### config.mk
export PLATFORM = asap7
export DESIGN_NAME = button_decoder
export DESIGN_NICKNAME = d
export VERILOG_FILES = /design/src/rtl/button_decoder.sv
export SDC_FILE = /design/constraint.sdc
export NUM_CORES = 1
export LEC_CHECK = 0
export ABC_AREA = 1
export BUFFER_PORTS_ARGS = -buffer_cell BUFx2_ASAP7_75t_R
export CORE_MARGIN = 1
export CORE_UTILIZATION = 53
export CORNER = TC
export CTS_CLUSTER_SIZE = 10
export DETAILED_ROUTE_END_ITERATION = 8
export PLACE_DENSITY = 0.78
export SYNTH_ARGS = -nofsm -noshare
export SYNTH_HDL_FRONTEND = slang
export SYNTH_SLANG_ARGS = --single-unit
### constraint.sdc
# times in ps, capacitances in fF
create_clock -name clk -period 472 [get_ports clk]
set_clock_uncertainty 20 [all_clocks]
set_input_delay 118 -clock clk [delete_from_list [all_inputs] [get_ports clk]]
set_output_delay 118 -clock clk [all_outputs]
set_load 1 [all_outputs]
### src/rtl/button_decoder.sv
// rtl/button_decoder.sv - push-button synchroniser, debouncer and short/long/double press classifier
module button_decoder #(
    parameter int DEBOUNCE_CYCLES = 500000,
    parameter int LONG_CYCLES     = 50000000,
    parameter int GAP_CYCLES      = 15000000
) (
    input  logic       clk,
    input  logic       rst,
    input  logic       boton,
    output logic       btn_db,
    output logic       press_valid,
    output logic [1:0] press_code,
    output logic       busy
);

    localparam int MAX_DL = (DEBOUNCE_CYCLES > LONG_CYCLES) ? DEBOUNCE_CYCLES : LONG_CYCLES;
    localparam int MAX_P  = (MAX_DL > GAP_CYCLES) ? MAX_DL : GAP_CYCLES;
    localparam int CW     = $clog2(MAX_P);

    localparam logic [CW-1:0] DB_LAST   = CW'(DEBOUNCE_CYCLES - 1);
    localparam logic [CW-1:0] LONG_LAST = CW'(LONG_CYCLES - 1);
    localparam logic [CW-1:0] GAP_LAST  = CW'(GAP_CYCLES - 1);

    localparam logic [1:0] CODE_NONE   = 2'b00;
    localparam logic [1:0] CODE_SHORT  = 2'b01;
    localparam logic [1:0] CODE_LONG   = 2'b10;
    localparam logic [1:0] CODE_DOUBLE = 2'b11;

    typedef enum logic [1:0] {IDLE, PRESSED, WAIT_GAP, WAIT_RELEASE} state_t;

    logic          r_sync1, r_sync2;
    logic [CW-1:0] r_db_cnt;
    logic          r_btn_db, r_db_d;
    state_t        r_state, w_state_nxt;
    logic [CW-1:0] r_dur, w_dur_nxt;
    logic          r_valid, w_valid_nxt;
    logic [1:0]    r_code, w_code_nxt;
    logic          w_rise, w_fall;

    always_ff @(posedge clk) begin
        if (!rst) begin
            r_sync1  <= 1'b0;
            r_sync2  <= 1'b0;
            r_db_cnt <= '0;
            r_btn_db <= 1'b0;
            r_db_d   <= 1'b0;
        end else begin
            r_sync1 <= boton;
            r_sync2 <= r_sync1;
            r_db_d  <= r_btn_db;
            // Any return to the current level restarts the stability window.
            if (r_sync2 == r_btn_db) begin
                r_db_cnt <= '0;
            end else if (r_db_cnt == DB_LAST) begin
                r_btn_db <= r_sync2;
                r_db_cnt <= '0;
            end else begin
                r_db_cnt <= r_db_cnt + 1'b1;
            end
        end
    end

    assign w_rise = r_btn_db & ~r_db_d;
    assign w_fall = ~r_btn_db & r_db_d;

    always_ff @(posedge clk) begin
        if (!rst) begin
            r_state <= IDLE;
            r_dur   <= '0;
            r_valid <= 1'b0;
            r_code  <= CODE_NONE;
        end else begin
            r_state <= w_state_nxt;
            r_dur   <= w_dur_nxt;
            r_valid <= w_valid_nxt;
            r_code  <= w_code_nxt;
        end
    end

    always_comb begin
        w_state_nxt = r_state;
        w_dur_nxt   = r_dur;
        w_valid_nxt = 1'b0;
        w_code_nxt  = CODE_NONE;
        case (r_state)
            IDLE: begin
                w_dur_nxt = '0;
                if (w_rise) w_state_nxt = PRESSED;
            end
            PRESSED: begin
                // A release on the same cycle as the long threshold counts as short.
                if (w_fall) begin
                    w_state_nxt = WAIT_GAP;
                    w_dur_nxt   = '0;
                end else if (r_dur == LONG_LAST) begin
                    w_state_nxt = WAIT_RELEASE;
                    w_dur_nxt   = '0;
                    w_valid_nxt = 1'b1;
                    w_code_nxt  = CODE_LONG;
                end else begin
                    w_dur_nxt = r_dur + 1'b1;
                end
            end
            WAIT_GAP: begin
                if (w_rise) begin
                    w_state_nxt = WAIT_RELEASE;
                    w_dur_nxt   = '0;
                    w_valid_nxt = 1'b1;
                    w_code_nxt  = CODE_DOUBLE;
                end else if (r_dur == GAP_LAST) begin
                    w_state_nxt = IDLE;
                    w_dur_nxt   = '0;
                    w_valid_nxt = 1'b1;
                    w_code_nxt  = CODE_SHORT;
                end else begin
                    w_dur_nxt = r_dur + 1'b1;
                end
            end
            WAIT_RELEASE: begin
                w_dur_nxt = '0;
                if (w_fall) w_state_nxt = IDLE;
            end
            default: begin
                w_state_nxt = IDLE;
                w_dur_nxt   = '0;
            end
        endcase
    end

    assign btn_db      = r_btn_db;
    assign press_valid = r_valid;
    assign press_code  = r_code;
    assign busy        = (r_state != IDLE);

endmodule

Yosys cells after proc, flatten, opt, wreduce, memory -nomap -nowiden
Cells that the tools add are included.
{"block": "totals", "register_bits": 61, "in_bits": 3, "output_inout_bits": 5}
{"block": "classes", "add_sub_neg": 2, "eq_ne": 11, "muxes": 22, "n_bitwise": 6, "reduce_logical": 6}
{"op": "$mux 26", "count": 4}
{"op": "$pmux 26 s3", "count": 1}
{"op": "$add 26x1->26 const B", "count": 2}
{"op": "$eq 26x19->1 const B", "count": 1}
{"op": "$eq 26x24->1 const B", "count": 1}
{"op": "$eq 26x26->1 const B", "count": 1}
{"op": "$mux 2", "count": 9}
{"op": "$pmux 2 s4", "count": 1}
{"op": "$ne 3x3->1 const B", "count": 2}
{"op": "$mux 1", "count": 5}
{"op": "$eq 2x2->1 const B", "count": 2}
{"op": "$ne 2x2->1 const B", "count": 2}
{"op": "$not 1->1", "count": 4}
{"op": "$pmux 2 s2", "count": 1}
{"op": "$reduce_and 4->1", "count": 1}
{"op": "$reduce_or 3->1", "count": 1}
{"op": "$and 1x1->1", "count": 2}
{"op": "$eq 2x1->1 const B", "count": 1}
{"op": "$logic_not 2->1", "count": 1}
{"op": "$pmux 1 s2", "count": 1}
{"op": "$reduce_and 2->1", "count": 1}
{"op": "$reduce_bool 2->1", "count": 1}
{"op": "$reduce_or 2->1", "count": 1}
{"op": "$eq 1x1->1", "count": 1}

Longest topological paths before layout
Gate-level depths: netlist of run 1.
{"block": "depth", "depth_word": 4, "ltp_mapped": 11}

Worst setup path after synthesis of run 1
OpenSTA, ideal clock, no wires.
{"block": "synth_path", "kind": "input port to flip-flop", "start": "in rst", "end": "reg r_dur[25]", "setup_time_ps": 20.8, "t_arrival_ps": 272.1, "required_time_ps": 431.2, "slack_ps": 159.1, "cell_stages": 6, "n_path_buf": 1, "path_cell_list": "INVx1 > OR3x1 > INVx1 > NAND2x2 > BUFx12f > AOI21x1"}
{"item": "from (decl)", "line_no": "8", "text": "input logic rst,"}
{"item": "to (signal assigned)", "line_no": "74", "text": "r_dur <= w_dur_nxt;"}
{"item": "to (decl)", "line_no": "35", "text": "logic [CW-1:0] r_dur, w_dur_nxt;"}

Worst setup path in the final report of run 1
{"block": "layout_path", "start": "reg r_dur[0]", "end": "reg r_dur[22]"}
{"block": "layout_between", "elab_chain_cells": 4}
{"item": "$add 26x1->26, or another cell as far along", "line_no": "101, 116"}
{"item": "$mux 26, on equally long branches", "line_no": "95, 110"}
{"item": "$mux 26, on equally long branches", "line_no": "92, 105"}
{"item": "$pmux 26 s3 *", "line_no": "85", "text": "case (r_state)"}
Mark *: on every way between the ends. The rest lies on a longest branch, timed or not.
A chain may end at the register's enable or synchronous reset.

==> results of run 1 <==
path summary, 6_finish.rpt:
kind	from	end
setup / recovery	r_dur[0]$_SDFF_PN0_	r_dur[22]$_SDFF_PN0_
hold / removal	r_sync1$_SDFF_PN0_	r_sync2$_SDFF_PN0_
setup reg to reg	r_dur[0]$_SDFF_PN0_	r_dur[22]$_SDFF_PN0_
hold reg to reg	r_sync1$_SDFF_PN0_	r_sync2$_SDFF_PN0_
registers in the layout (all words and copies together), names as in the netlist:
register	count
r_dur	26
r_db_cnt	26
btn_db	1
r_db_d	1
r_sync1	1
press_code	2
r_sync2	1
press_valid	1
r_state	2
area by class of cell:
class	count	area [um2]	area share, %
Inverter	68	3.12	5.81
Timing Repair Buffer	8	0.598	1.11
Tap cell	70	2.04	3.80
Clock inverter	6	0.554	1.03
Sequential cell	61	17.8	33.1
Clock buffer	10	0.860	1.60
Multi-Input combinational cell	270	28.7	53.5
Yosys cell counts:
| library cell | instances |
|---|---|
| AND2x2 | 14 |
| AND2x4 | 1 |
| AND3x1 | 30 |
| AND3x2 | 1 |
| AND4x1 | 16 |
| AO21x1 | 10 |
| AO22x1 | 1 |
| AOI21x1 | 14 |
| BUFx12f | 1 |
| BUFx2 | 4 |
| BUFx3 | 1 |
| BUFx6f | 2 |
| DFFHQNx1 | 61 |
| INVx1 | 59 |
| INVx2 | 8 |
| INVx3 | 1 |
| NAND2x1 | 52 |
| NAND2x2 | 10 |
| NAND3x1 | 8 |
| NAND3x2 | 2 |
| NOR2x1 | 49 |
| NOR2x2 | 16 |
| NOR3x1 | 2 |
| OAI21x1 | 10 |
| OR2x2 | 4 |
| OR3x1 | 7 |
| OR3x2 | 1 |
| OR4x1 | 4 |
| XNOR2x2 | 5 |
| XOR2x1 | 1 |
| XOR2x2 | 12 |
critical path: cells and delay by family, from the launching register on:
| family | cells | cell delay [ps] |
|---|---|---|
| simple gates | 6 | 220 |
| flops | 1 | 79 |
| compound gates | 1 | 24 |
cells by family (layout without fill, tap and decap cells):
family                 count (synthesis)  after routing
AO/OA/AOI/OAI                         35             35
flip-flops                            61             61
buffers and inverters                 76             92
AND/OR/NAND/NOR                      217            217
XOR/XNOR                              18             18
power groups by stage:
stage | combinational, uW | clock (uW) | sequential (uW)
global route | 24.9 | 104 | 155
floorplan | 21.9 | 0 | 161
finish | 23.5 | 97.8 | 155
detailed placement | 23.6 | 0 | 162
global placement | 23.4 | 0 | 162
CTS | 23.7 | 99.8 | 155
per-stage QoR:
step           area [um2]  cells  util (%)
2_1_floorplan        50.6    407         -
3_3_place_gp         52.3    477      56.9
3_5_place_dp         52.3    477      56.9
4_1_cts              53.7    493      58.4
5_1_grt              53.7    493      58.4
6_report             53.7    493      58.4
metal layers:
metal,share of wire (%),up-vias,wire [um]
M7,0,-,0
M6,0,0,0
M5,2.7,0,18
M4,4.6,14,31
M3,50,80,336
M2,42,1545,284
M1,-,1294,-
==> results.md, run 1 <==
* Minimum clock period at ~360 ps
* DRC Markers at 0
* Area grow syn2layout at 6.17%
* Number of max-cap violations at 0
* Core Area at 91.9 um2
* Total number of yosys warnings at 1
* Number of global-route vias before repair at 2,900
* Tot GR Track Use at 6.50%
* Die H at approximately 12 um
* # Post-CTS Setup Buffers at 0
* Syn avg cell area at 0.124 um2
* GP Congestion at 0.536
* Layout fillers at between 400 and 500
* GR Overflow Total at 0
* Setup slack after layout at about 110 ps
* CP arrival at 396 ps
* Setup_tns at 0 ps
* Full die area at between 100 and 150 um2
* CTS tree: built
* Compound-Gate Fraction of Synth Area at between 7 and 8%
* Setup WS pre-CTS at 74.1 ps
* M3 Usage GRT at 13.0%
* Yosys cell types at 31
* Status: complete, no violations
* Largest net degree at the start of global routing at 17
* TritonCTS Buffers at 9
* Post-route ant nets at 0
* Share of the synthesized area in the top cell type at 35.2%
* I/O Pins at 8
* Mapped Area at 50.6 um2
* Hold path depth at 1
* Max stage delay on crit path at 79 ps
* Clock Tree Buf Depth at 2
* CTS sink cnt at 61
* Hold Path Class: reg2reg
* Wire per inst at 1.36 um
* Final Max Slew Viols at 0
* N_diodes at 0
* CP most frequent cell: NAND2x2
* I/O Buffers at 7
* Crit start category: register
* Slew @ Worst Pin at 137 ps
* Simple-gate area share of the yosys netlist at 43.5%
* Sequential share of the synthesized area at 35.2%
* CTS H-Tree Depth at 3
* Yosys reg bits at slightly above 60
* CP max FO at 16
* Critical Path RT at 509 ps
* CP Capture Type: register
* Pint at between 150 and 200 uW
* Maximum VDD drop at 1.79 mV
* Skew-Pair Late Insertion Delay at 64 ps
* Cts hold-fix bufs at 0
* Worst reg-to-reg setup slack at roughly 110 ps
* Clock power share at 35.5%
* Peak Freq at 2780 MHz
* TritonRoute pass-1 iters at 3
* # resized after CTS at 0
* Critical path's slowest cell: DFFHQNx1
* Post-Syn Nets at 410
* Switching pwr at 79.9 uW
* Vias/cell at 5.95
* Power density over the cells at 5140 mW/mm2
* Busiest grt layer: M2
* Via count at a little under 3,000
* Yosys top cell by area: DFFHQNx1
* Row count at 35
* M4 GRT Util at 1.58%
* Clock-pin slew on the worst setup and hold paths at around 38 ps
* Starting Density at 55.0%
* Die width at approximately 12 um
* Layout Nets at around 420
* Sequential Power Share at 56.0%
* Critical path, cell by cell: NOR2x2 > NAND2x2 > OR4x1 > OAI21x1 > NAND2x2 > NAND2x2 > NOR2x1
* Switching share of power at 29.0%
* Commonest cells after routing, fill and taps aside: DFFHQNx1, INVx1, NAND2x1, NOR2x1, AND3x1
* Lkg Pwr at 0.0453 uW
* Endpoints failing setup at 0
* Total Routed Length at 670 um
* RSZ-0062 raised after global routing: no
* M2 Resource Use GR at 14.6%
* First-pass GRT wire length at 1180 um
* Layout cell share with drive strength beyond 1 at 23.4%
* Hold Slack at 28.9 ps
* Root Driver: BUFx2
* Synth area leaders: DFFHQNx1, NAND2x1, NOR2x1
* R2R depth at 7
* Final hold violations at 0
* XOR/XNOR Fraction of Synth Area at 5.74%
* Initial DRC count at 65
* Detailed placer's ending HPWL at 532 um
* Part of the power in combinational logic at 8.5%
* Commonest non-fill, non-tap cell in the layout: DFFHQNx1
* Post-synthesis adder-cell area fraction at 0%
* Post-synthesis cell count at slightly above 400
* Worst Setup Path Type: reg2reg
* Main combinational cell family by area after synthesis: simple AND/OR/NAND/NOR gates
* Relative slew slack at 57.3%
* Final Cycle Share at roughly three quarters
* Tot Pwr at approximately 280 uW
No activity file was read; power rests on OpenSTA's default activity.
==> inputs of run 2 (changes only) <==
--- a/config.mk
+++ b/config.mk
@@ -12,7 +12,7 @@
 export CORNER = TC
 export CTS_CLUSTER_SIZE = 10
 export DETAILED_ROUTE_END_ITERATION = 8
-export PLACE_DENSITY = 0.78
+export PLACE_DENSITY = 0.81
 export SYNTH_ARGS = -nofsm -noshare
 export SYNTH_HDL_FRONTEND = slang
 export SYNTH_SLANG_ARGS = --single-unit
==> constraint.sdc (replaced) <==
# times in ps, capacitances in fF
create_clock -name clk -period 310 [get_ports clk]
set_clock_uncertainty 20 [all_clocks]
set_input_delay 77.5 -clock clk [delete_from_list [all_inputs] [get_ports clk]]
set_output_delay 77.5 -clock clk [all_outputs]
set_load 1 [all_outputs]
==> run 2 against run 1 <==
Net effect: die area unchanged; sequential share of layout area decreased by 1.4 points; design area increased by 4.4%; global-route usage increased by 0.32 points; combinational power increased by 84%; worst setup slack got worse by 100 ps; register-to-register slack got worse by 100 ps; cell count increased by 4.7%; critical path depth increased by 2; hold slack got worse by 18 ps; critical path type unchanged; highest routed layer unchanged.
==> results.md, run 2 (synthesis results as in run 1) <==
* Top Registers: r_db_cnt x26, r_dur x26 (unchanged)
* # resized after CTS at 0 (unchanged)
* Lkg Pwr at 0.0511 uW (was 0.0453 uW)
* Initial DRC count at 49 (was 65)
* Final hold violations at 0 (unchanged)
* I/O Pins at 8 (unchanged)
* DP Cell Count at 499 (was 477)
* Final Cycle Share at 97.2% (was 76.2%)
* Die H at 11.8 um (unchanged)
* Switching share of power at 24.8% (was 29.0%)
* WP buf/inv at 2 (was 0)
* Tot GR Track Use at 6.81% (was 6.50%)
* Crit. Startpoint: r_db_cnt[1]$_SDFF_PP0_ (was r_dur[0]$_SDFF_PN0_)
* Clock Tree Buf Depth at 2 (unchanged)
* R2R depth at 9 (was 7)
* Root Driver: BUFx2 (unchanged)
* CP Capture Type: register (unchanged)
* CP arrival at 330 ps (was 396 ps)
* Setup slack after layout at 8.76 ps (was 112 ps)
* Status: complete, no violations (unchanged)
* # Post-CTS Setup Buffers at 0 (unchanged)
* Cts hold-fix bufs at 0 (unchanged)
* CTS H-Tree Depth at 3 (unchanged)
* Clock-pin slew on the worst setup and hold paths at 30 ps (was 38 ps)
* Core Area at 91.9 um2 (unchanged)
* Critical path's top delay family: simple AND/OR/NAND/NOR gates (unchanged)
* Source of the worst register-to-register timing path: r_db_cnt[1]$_SDFF_PP0_ (was r_dur[0]$_SDFF_PN0_)
* Layout fillers at 446 (was 491)
* Critical path, cell by cell: INVx2 > NAND2x2 > OR3x2 > NOR2x2 > NAND3x2 > NOR2x2 > INVx1 > NAND2x1 > AND3x2 (was NOR2x2 > NAND2x2 > OR4x1 > OAI21x1 > NAND2x2 > NAND2x2 > NOR2x1)
* Number of max-cap violations at 0 (unchanged)
* Layout Utilization at 61.0% (was 58.4%)
* N_diodes at 0 (unchanged)
* Number of global-route vias before repair at 3,007 (was 2,900)
* Full die area at 138 um2 (unchanged)
* Minimum clock period at 301 ps (was 360 ps)
* I/O Buffers at 7 (unchanged)
* Largest net degree at the start of global routing at 21 (was 17)
* Total Routed Length at 706 um (was 670 um)
* Commonest non-fill, non-tap cell in the layout: DFFHQNx1 (unchanged)
* Non-Filler Instances at 516 (was 493)
* Relative slew slack at 79.5% (was 57.3%)
* Layout Nets at 446 (was 421)
* Critical R2R Capture: r_db_cnt[18]$_SDFF_PP0_ (was r_dur[22]$_SDFF_PN0_)
* Area grow syn2layout at 10.9% (was 6.17%)
* Peak Freq at 3320 MHz (was 2780 MHz)
* Register area at 17.8 um2 (unchanged)
* Worst Setup Path Type: reg2reg (unchanged)
* Setup_tns at 0 ps (unchanged)
* Wire per inst at 1.37 um (was 1.36 um)
* CTS sink cnt at 61 (unchanged)
* GR Overflow Total at 0 (unchanged)
* Hold path start: boton (was r_sync1$_SDFF_PN0_)
* DRC Markers at 0 (unchanged)
* Power density over the cells at 7630 mW/mm2 (was 5140 mW/mm2)
* TritonCTS Buffers at 9 (unchanged)
* Multi-input logic area at 28.7 um2 (unchanged)
* Starting Density at 55.0% (unchanged)
* TritonRoute pass-1 iters at 3 (unchanged)
* Critical path's slowest cell: DFFHQNx1 (unchanged)
* Die width at 11.8 um (unchanged)
* CTS tree: built (unchanged)
* Clock power share at 34.8% (was 35.5%)
* Max stage delay on crit path at 63 ps (was 79 ps)
* Hold Path Class: in2reg (was reg2reg)
* Tot Pwr at 428 uW (was 276 uW)
* CP max FO at 7 (was 16)
* Crit start category: register (unchanged)
* Critical Path RT at 339 ps (was 509 ps)
* Slew @ Worst Pin at 65.8 ps (was 137 ps)
* Commonest cells after routing, fill and taps aside: DFFHQNx1, INVx1, NAND2x1, NOR2x1, AND3x1 (unchanged)
* Via count at 3,026 (was 2,933)
* Sequential Power Share at 55.1% (was 56.0%)
* Detailed placer's ending HPWL at 562 um (was 532 um)
* Worst Setup EP: r_db_cnt[18]$_SDFF_PP0_ (was r_dur[22]$_SDFF_PN0_)
* RSZ-0062 raised after global routing: yes (was no)
* Endpoints failing setup at 0 (unchanged)
* Cell count along the critical path at 9 (was 7)
* Worst reg-to-reg setup slack at 9 ps (was 112 ps)
* Skew-Pair Late Insertion Delay at 61 ps (was 64 ps)
* Part of the power in combinational logic at 10.1% (was 8.5%)
* Vias/cell at 5.86 (was 5.95)
* Layout cell share with drive strength beyond 1 at 27.4% (was 23.4%)
* Switching pwr at 106 uW (was 79.9 uW)
* Row count at 35 (unchanged)
* GP Congestion at 0.573 (was 0.536)
* Setup WS pre-CTS at 4.88 ps (was 74.1 ps)
* CP most frequent cell: NOR2x2 (was NAND2x2)
* Maximum VDD drop at 2.97 mV (was 1.79 mV)
* First-pass GRT wire length at 1240 um (was 1180 um)
* Pint at 322 uW (was 196 uW)
* Final Max Slew Viols at 0 (unchanged)
* Post-route ant nets at 0 (unchanged)
## run 2: changes by cell type in the layout (fill, tap and decap cells not counted), moves of 2 or more
| cell | before | now |
|---|---|---|
| INVx3 | 4 | 1 |
| BUFx6f | 0 | 4 |
| BUFx3 | 1 | 22 |
| BUFx4f | 0 | 2 |
| INVx6 | 2 | 0 |
## run 2: routing by layer
layer  vias to the layer above  track usage (%)  routed length [um]
M6                           0                0                   0
M7                           -                0                   0
M2                        1587             14.4                 278
M5                           0             1.66                  11
M4                          12             2.28                  39
M3                          85             14.6                 377
M1                        1342                -                   -
## run 2: cell type report
cell class                 count  share of cell area, %
tap                           70                   3.64
sequential                    61                   31.7
multi-input combinational    270                   51.2
inverter                      68                   5.57
timing repair buffer          33                   5.38
clock buffer                  14                   2.44
## run 2: metrics by stage
| stage | hold slack [ps] | instance area [um2] |
|---|---|---|
| after floorplan | 28.9 | 50.6 |
| after global placement | 29.1 | 54.4 |
| after detailed placement | 29.9 | 54.4 |
| after CTS | 8.75 | 55.8 |
| after global routing | 4.18 | 56.1 |
| final | 10.8 | 56.1 |
## run 2: worst min-delay path by stage
stage	end	slack (ps)	depth (start not counted)
after floorplan	r_sync2$_SDFF_PN0_	29	1
after global placement	r_sync2$_SDFF_PN0_	29	1
after detailed placement	r_sync2$_SDFF_PN0_	30	1
after CTS	r_sync1$_SDFF_PN0_	9	2
after global routing	r_sync1$_SDFF_PN0_	4	2
final	r_sync1$_SDFF_PN0_	11	2
## run 2: power by group through the flow
stage	Sequential [uW]	Clock [uW]	Combinational, uW
finish	236	149	43.2
CTS	236	151	43.4
floorplan	246	0	33.3
detailed placement	246	0	43.2
global route	236	159	45.2
global placement	246	0	42.6
==> inputs of run 3 (changes only) <==
--- a/config.mk
+++ b/config.mk
@@ -6,13 +6,14 @@
 export NUM_CORES = 1
 export LEC_CHECK = 0
 export ABC_AREA = 1
+export ABC_CLOCK_PERIOD_IN_PS = 380
 export BUFFER_PORTS_ARGS = -buffer_cell BUFx2_ASAP7_75t_R
 export CORE_MARGIN = 1
 export CORE_UTILIZATION = 53
 export CORNER = TC
 export CTS_CLUSTER_SIZE = 10
 export DETAILED_ROUTE_END_ITERATION = 8
-export PLACE_DENSITY = 0.81
+export PLACE_DENSITY = 0.78
 export SYNTH_ARGS = -nofsm -noshare
 export SYNTH_HDL_FRONTEND = slang
 export SYNTH_SLANG_ARGS = --single-unit
==> constraint.sdc (replaced) <==
# times in ps, capacitances in fF
create_clock -name clk -period 380 [get_ports clk]
set_clock_uncertainty 20 [all_clocks]
set_input_delay 95 -clock clk [delete_from_list [all_inputs] [get_ports clk]]
set_output_delay 95 -clock clk [all_outputs]
set_load 1 [all_outputs]
==> run 3 against run 2 <==
Net effect: sequential share of layout area rose by 0.95 points; via count shrank 0.96%; die area unchanged; routed wire length decreased by 2.0%; flip-flop and latch count did not move.
==> results.md, run 3 (synthesis results as in run 1) <==
* Status: complete, no violations (unchanged)
* Hold Path Class: in2reg (unchanged)
* Peak Freq at 2890 MHz (was 3320 MHz)
* DRC Markers at 0 (unchanged)
* Number of global-route vias before repair at 3,003 (was 3,007)
* Layout cell share with drive strength beyond 1 at 23.9% (was 27.4%)
* TritonCTS Buffers at 9 (unchanged)
* Wire per inst at 1.40 um (was 1.37 um)
* Total Routed Length at 692 um (was 706 um)
* GR Overflow Total at 0 (unchanged)
* Max stage delay on crit path at 79 ps (was 63 ps)
* Critical path's slowest cell: AND3x1 (was DFFHQNx1)
* Die width at 11.8 um (unchanged)
* Placed Area at 52.6 um2 (was 54.4 um2)
* Full die area at 138 um2 (unchanged)
* Initial DRC count at 35 (was 49)
* Critical path, cell by cell: NOR2x2 > NAND2x2 > NOR2x2 > AND3x1 > NAND2x2 > OR2x2 > XOR2x1 > NOR2x1 (was INVx2 > NAND2x2 > OR3x2 > NOR2x2 > NAND3x2 > NOR2x2 > INVx1 > NAND2x1 > AND3x2)
* Tot GR Track Use at 6.77% (was 6.81%)
* RSZ-0062 raised after global routing: no (was yes)
* Top Registers: r_db_cnt x26, r_dur x26 (unchanged)
* # resized after CTS at 0 (unchanged)
* Slew @ Worst Pin at 133 ps (was 65.8 ps)
* Maximum VDD drop at 2.97 mV (about the same)
* Number of max-cap violations at 0 (unchanged)
* Setup_tns at 0 ps (unchanged)
* CP arrival at 374 ps (was 330 ps)
* Post-route ant nets at 0 (unchanged)
* Clock-pin slew on the worst setup and hold paths at 32 ps (was 30 ps)
* CP max FO at 9 (was 7)
* Tot Pwr at 375 uW (was 428 uW)
* Worst Setup Path Type: reg2reg (unchanged)
* N_diodes at 0 (unchanged)
* Detailed placer's ending HPWL at 539 um (was 562 um)
* Endpoints failing setup at 0 (unchanged)
* Area grow syn2layout at 7.64% (was 10.9%)
* Register area at 17.8 um2 (unchanged)
* TritonRoute pass-1 iters at 3 (unchanged)
* CTS H-Tree Depth at 3 (unchanged)
* Cts hold-fix bufs at 0 (unchanged)
* Layout Nets at 425 (was 446)
* Relative slew slack at 58.6% (was 79.5%)
* WP buf/inv at 0 (was 2)
* Root Driver: BUFx2 (unchanged)
* Final Cycle Share at 91.1% (was 97.2%)
* CTS sink cnt at 61 (unchanged)
* Multi-input logic area at 28.7 um2 (unchanged)
* Vias/cell at 6.04 (was 5.86)
* Largest net degree at the start of global routing at 21 (unchanged)
* Skew-Pair Late Insertion Delay at 63 ps (was 61 ps)
* GP Congestion at 0.523 (was 0.573)
* I/O Buffers at 7 (unchanged)
* I/O Pins at 8 (unchanged)
* Commonest cells after routing, fill and taps aside: DFFHQNx1, INVx1, NAND2x1, NOR2x1, AND3x1 (unchanged)
* Clock Tree Buf Depth at 2 (unchanged)
* Power density over the cells at 6890 mW/mm2 (was 7630 mW/mm2)
* Layout fillers at 505 (was 446)
* Critical path's top delay family: simple AND/OR/NAND/NOR gates (unchanged)
* Critical Path RT at 408 ps (was 339 ps)
* CTS tree: built (unchanged)
* Minimum clock period at 346 ps (was 301 ps)
* Starting Density at 55.0% (unchanged)
* First-pass GRT wire length at 1230 um (was 1240 um)
* Core Area at 91.9 um2 (unchanged)
* Row count at 35 (unchanged)
* CP Capture Type: register (unchanged)
* Final hold violations at 0 (unchanged)
* Die H at 11.8 um (unchanged)
* Crit start category: register (unchanged)
* Post-route cell area at 54.4 um2 (was 56.1 um2)
* Via count at 2,997 (was 3,026)
* Commonest non-fill, non-tap cell in the layout: DFFHQNx1 (unchanged)
* # Post-CTS Setup Buffers at 0 (unchanged)
* Lkg Pwr at 0.0468 uW (was 0.0511 uW)
* Final Max Slew Viols at 0 (unchanged)
run 3: cell types whose count changed in the layout (fill, tap and decap cells not counted), sizes merged:
cell,before,now
BUF,47,26
INV,68,69
run 3: stage by stage:
step	instances	utilization (%)	hold WS (ps)	worst slack [ps]
5_1_grt	496	59.3	18.4	18.2
4_1_cts	496	59.3	23.4	34.3
2_1_floorplan	407	-	28.9	79.0
6_report	496	59.3	25.6	33.7
3_3_place_gp	481	57.3	29.4	46.1
3_5_place_dp	481	57.3	32.3	39.0
run 3: final cells by class:
type,count,share of cell area [%]
clock inverter,1,0.134
multi-input combinational,270,52.8
inverter,68,5.73
timing repair buffer,12,1.74
tap,70,3.75
sequential,61,32.7
clock buffer,14,3.19
run 3: routing by layer:
| layer | up-vias | wire (um) | global-route usage, % |
|---|---|---|---|
| M4 | 16 | 29 | 1.90 |
| M1 | 1301 | - | - |
| M5 | 0 | 16 | 2.72 |
| M6 | 0 | 0 | 0 |
| M7 | - | 0 | 0 |
| M3 | 66 | 366 | 14.4 |
| M2 | 1614 | 279 | 13.9 |
run 3: worst paths after layout:
check / startpoint / to / slack, ps / depth (start not counted)
worst min-delay path: boton / r_sync1$_SDFF_PN0_ / 26 / 2
worst max register to register: r_dur[1]$_SDFF_PN0_ / r_dur[16]$_SDFF_PN0_ / 34 / 8
worst min register to register: r_sync1$_SDFF_PN0_ / r_sync2$_SDFF_PN0_ / 31 / 1
worst max-delay path: r_dur[1]$_SDFF_PN0_ / r_dur[16]$_SDFF_PN0_ / 34 / 8
run 3: worst reg2reg max path, delay by kind of cell, from the launching register on:
kind	cells	stage delay [ps]
xor+xnor	1	26
flops	1	76
simple gates	7	209
run 3: report_power, final:
part / total, uW / internal [uW] / switching, uW / leakage [uW]
clock network: 151 / 82.1 / 68.6 / 0.00229
registers: 192 / 191 / 1.61 / 0.0133
logic: 31.8 / 11.2 / 20.6 / 0.0311
total: 375 / 284 / 90.9 / 0.0468
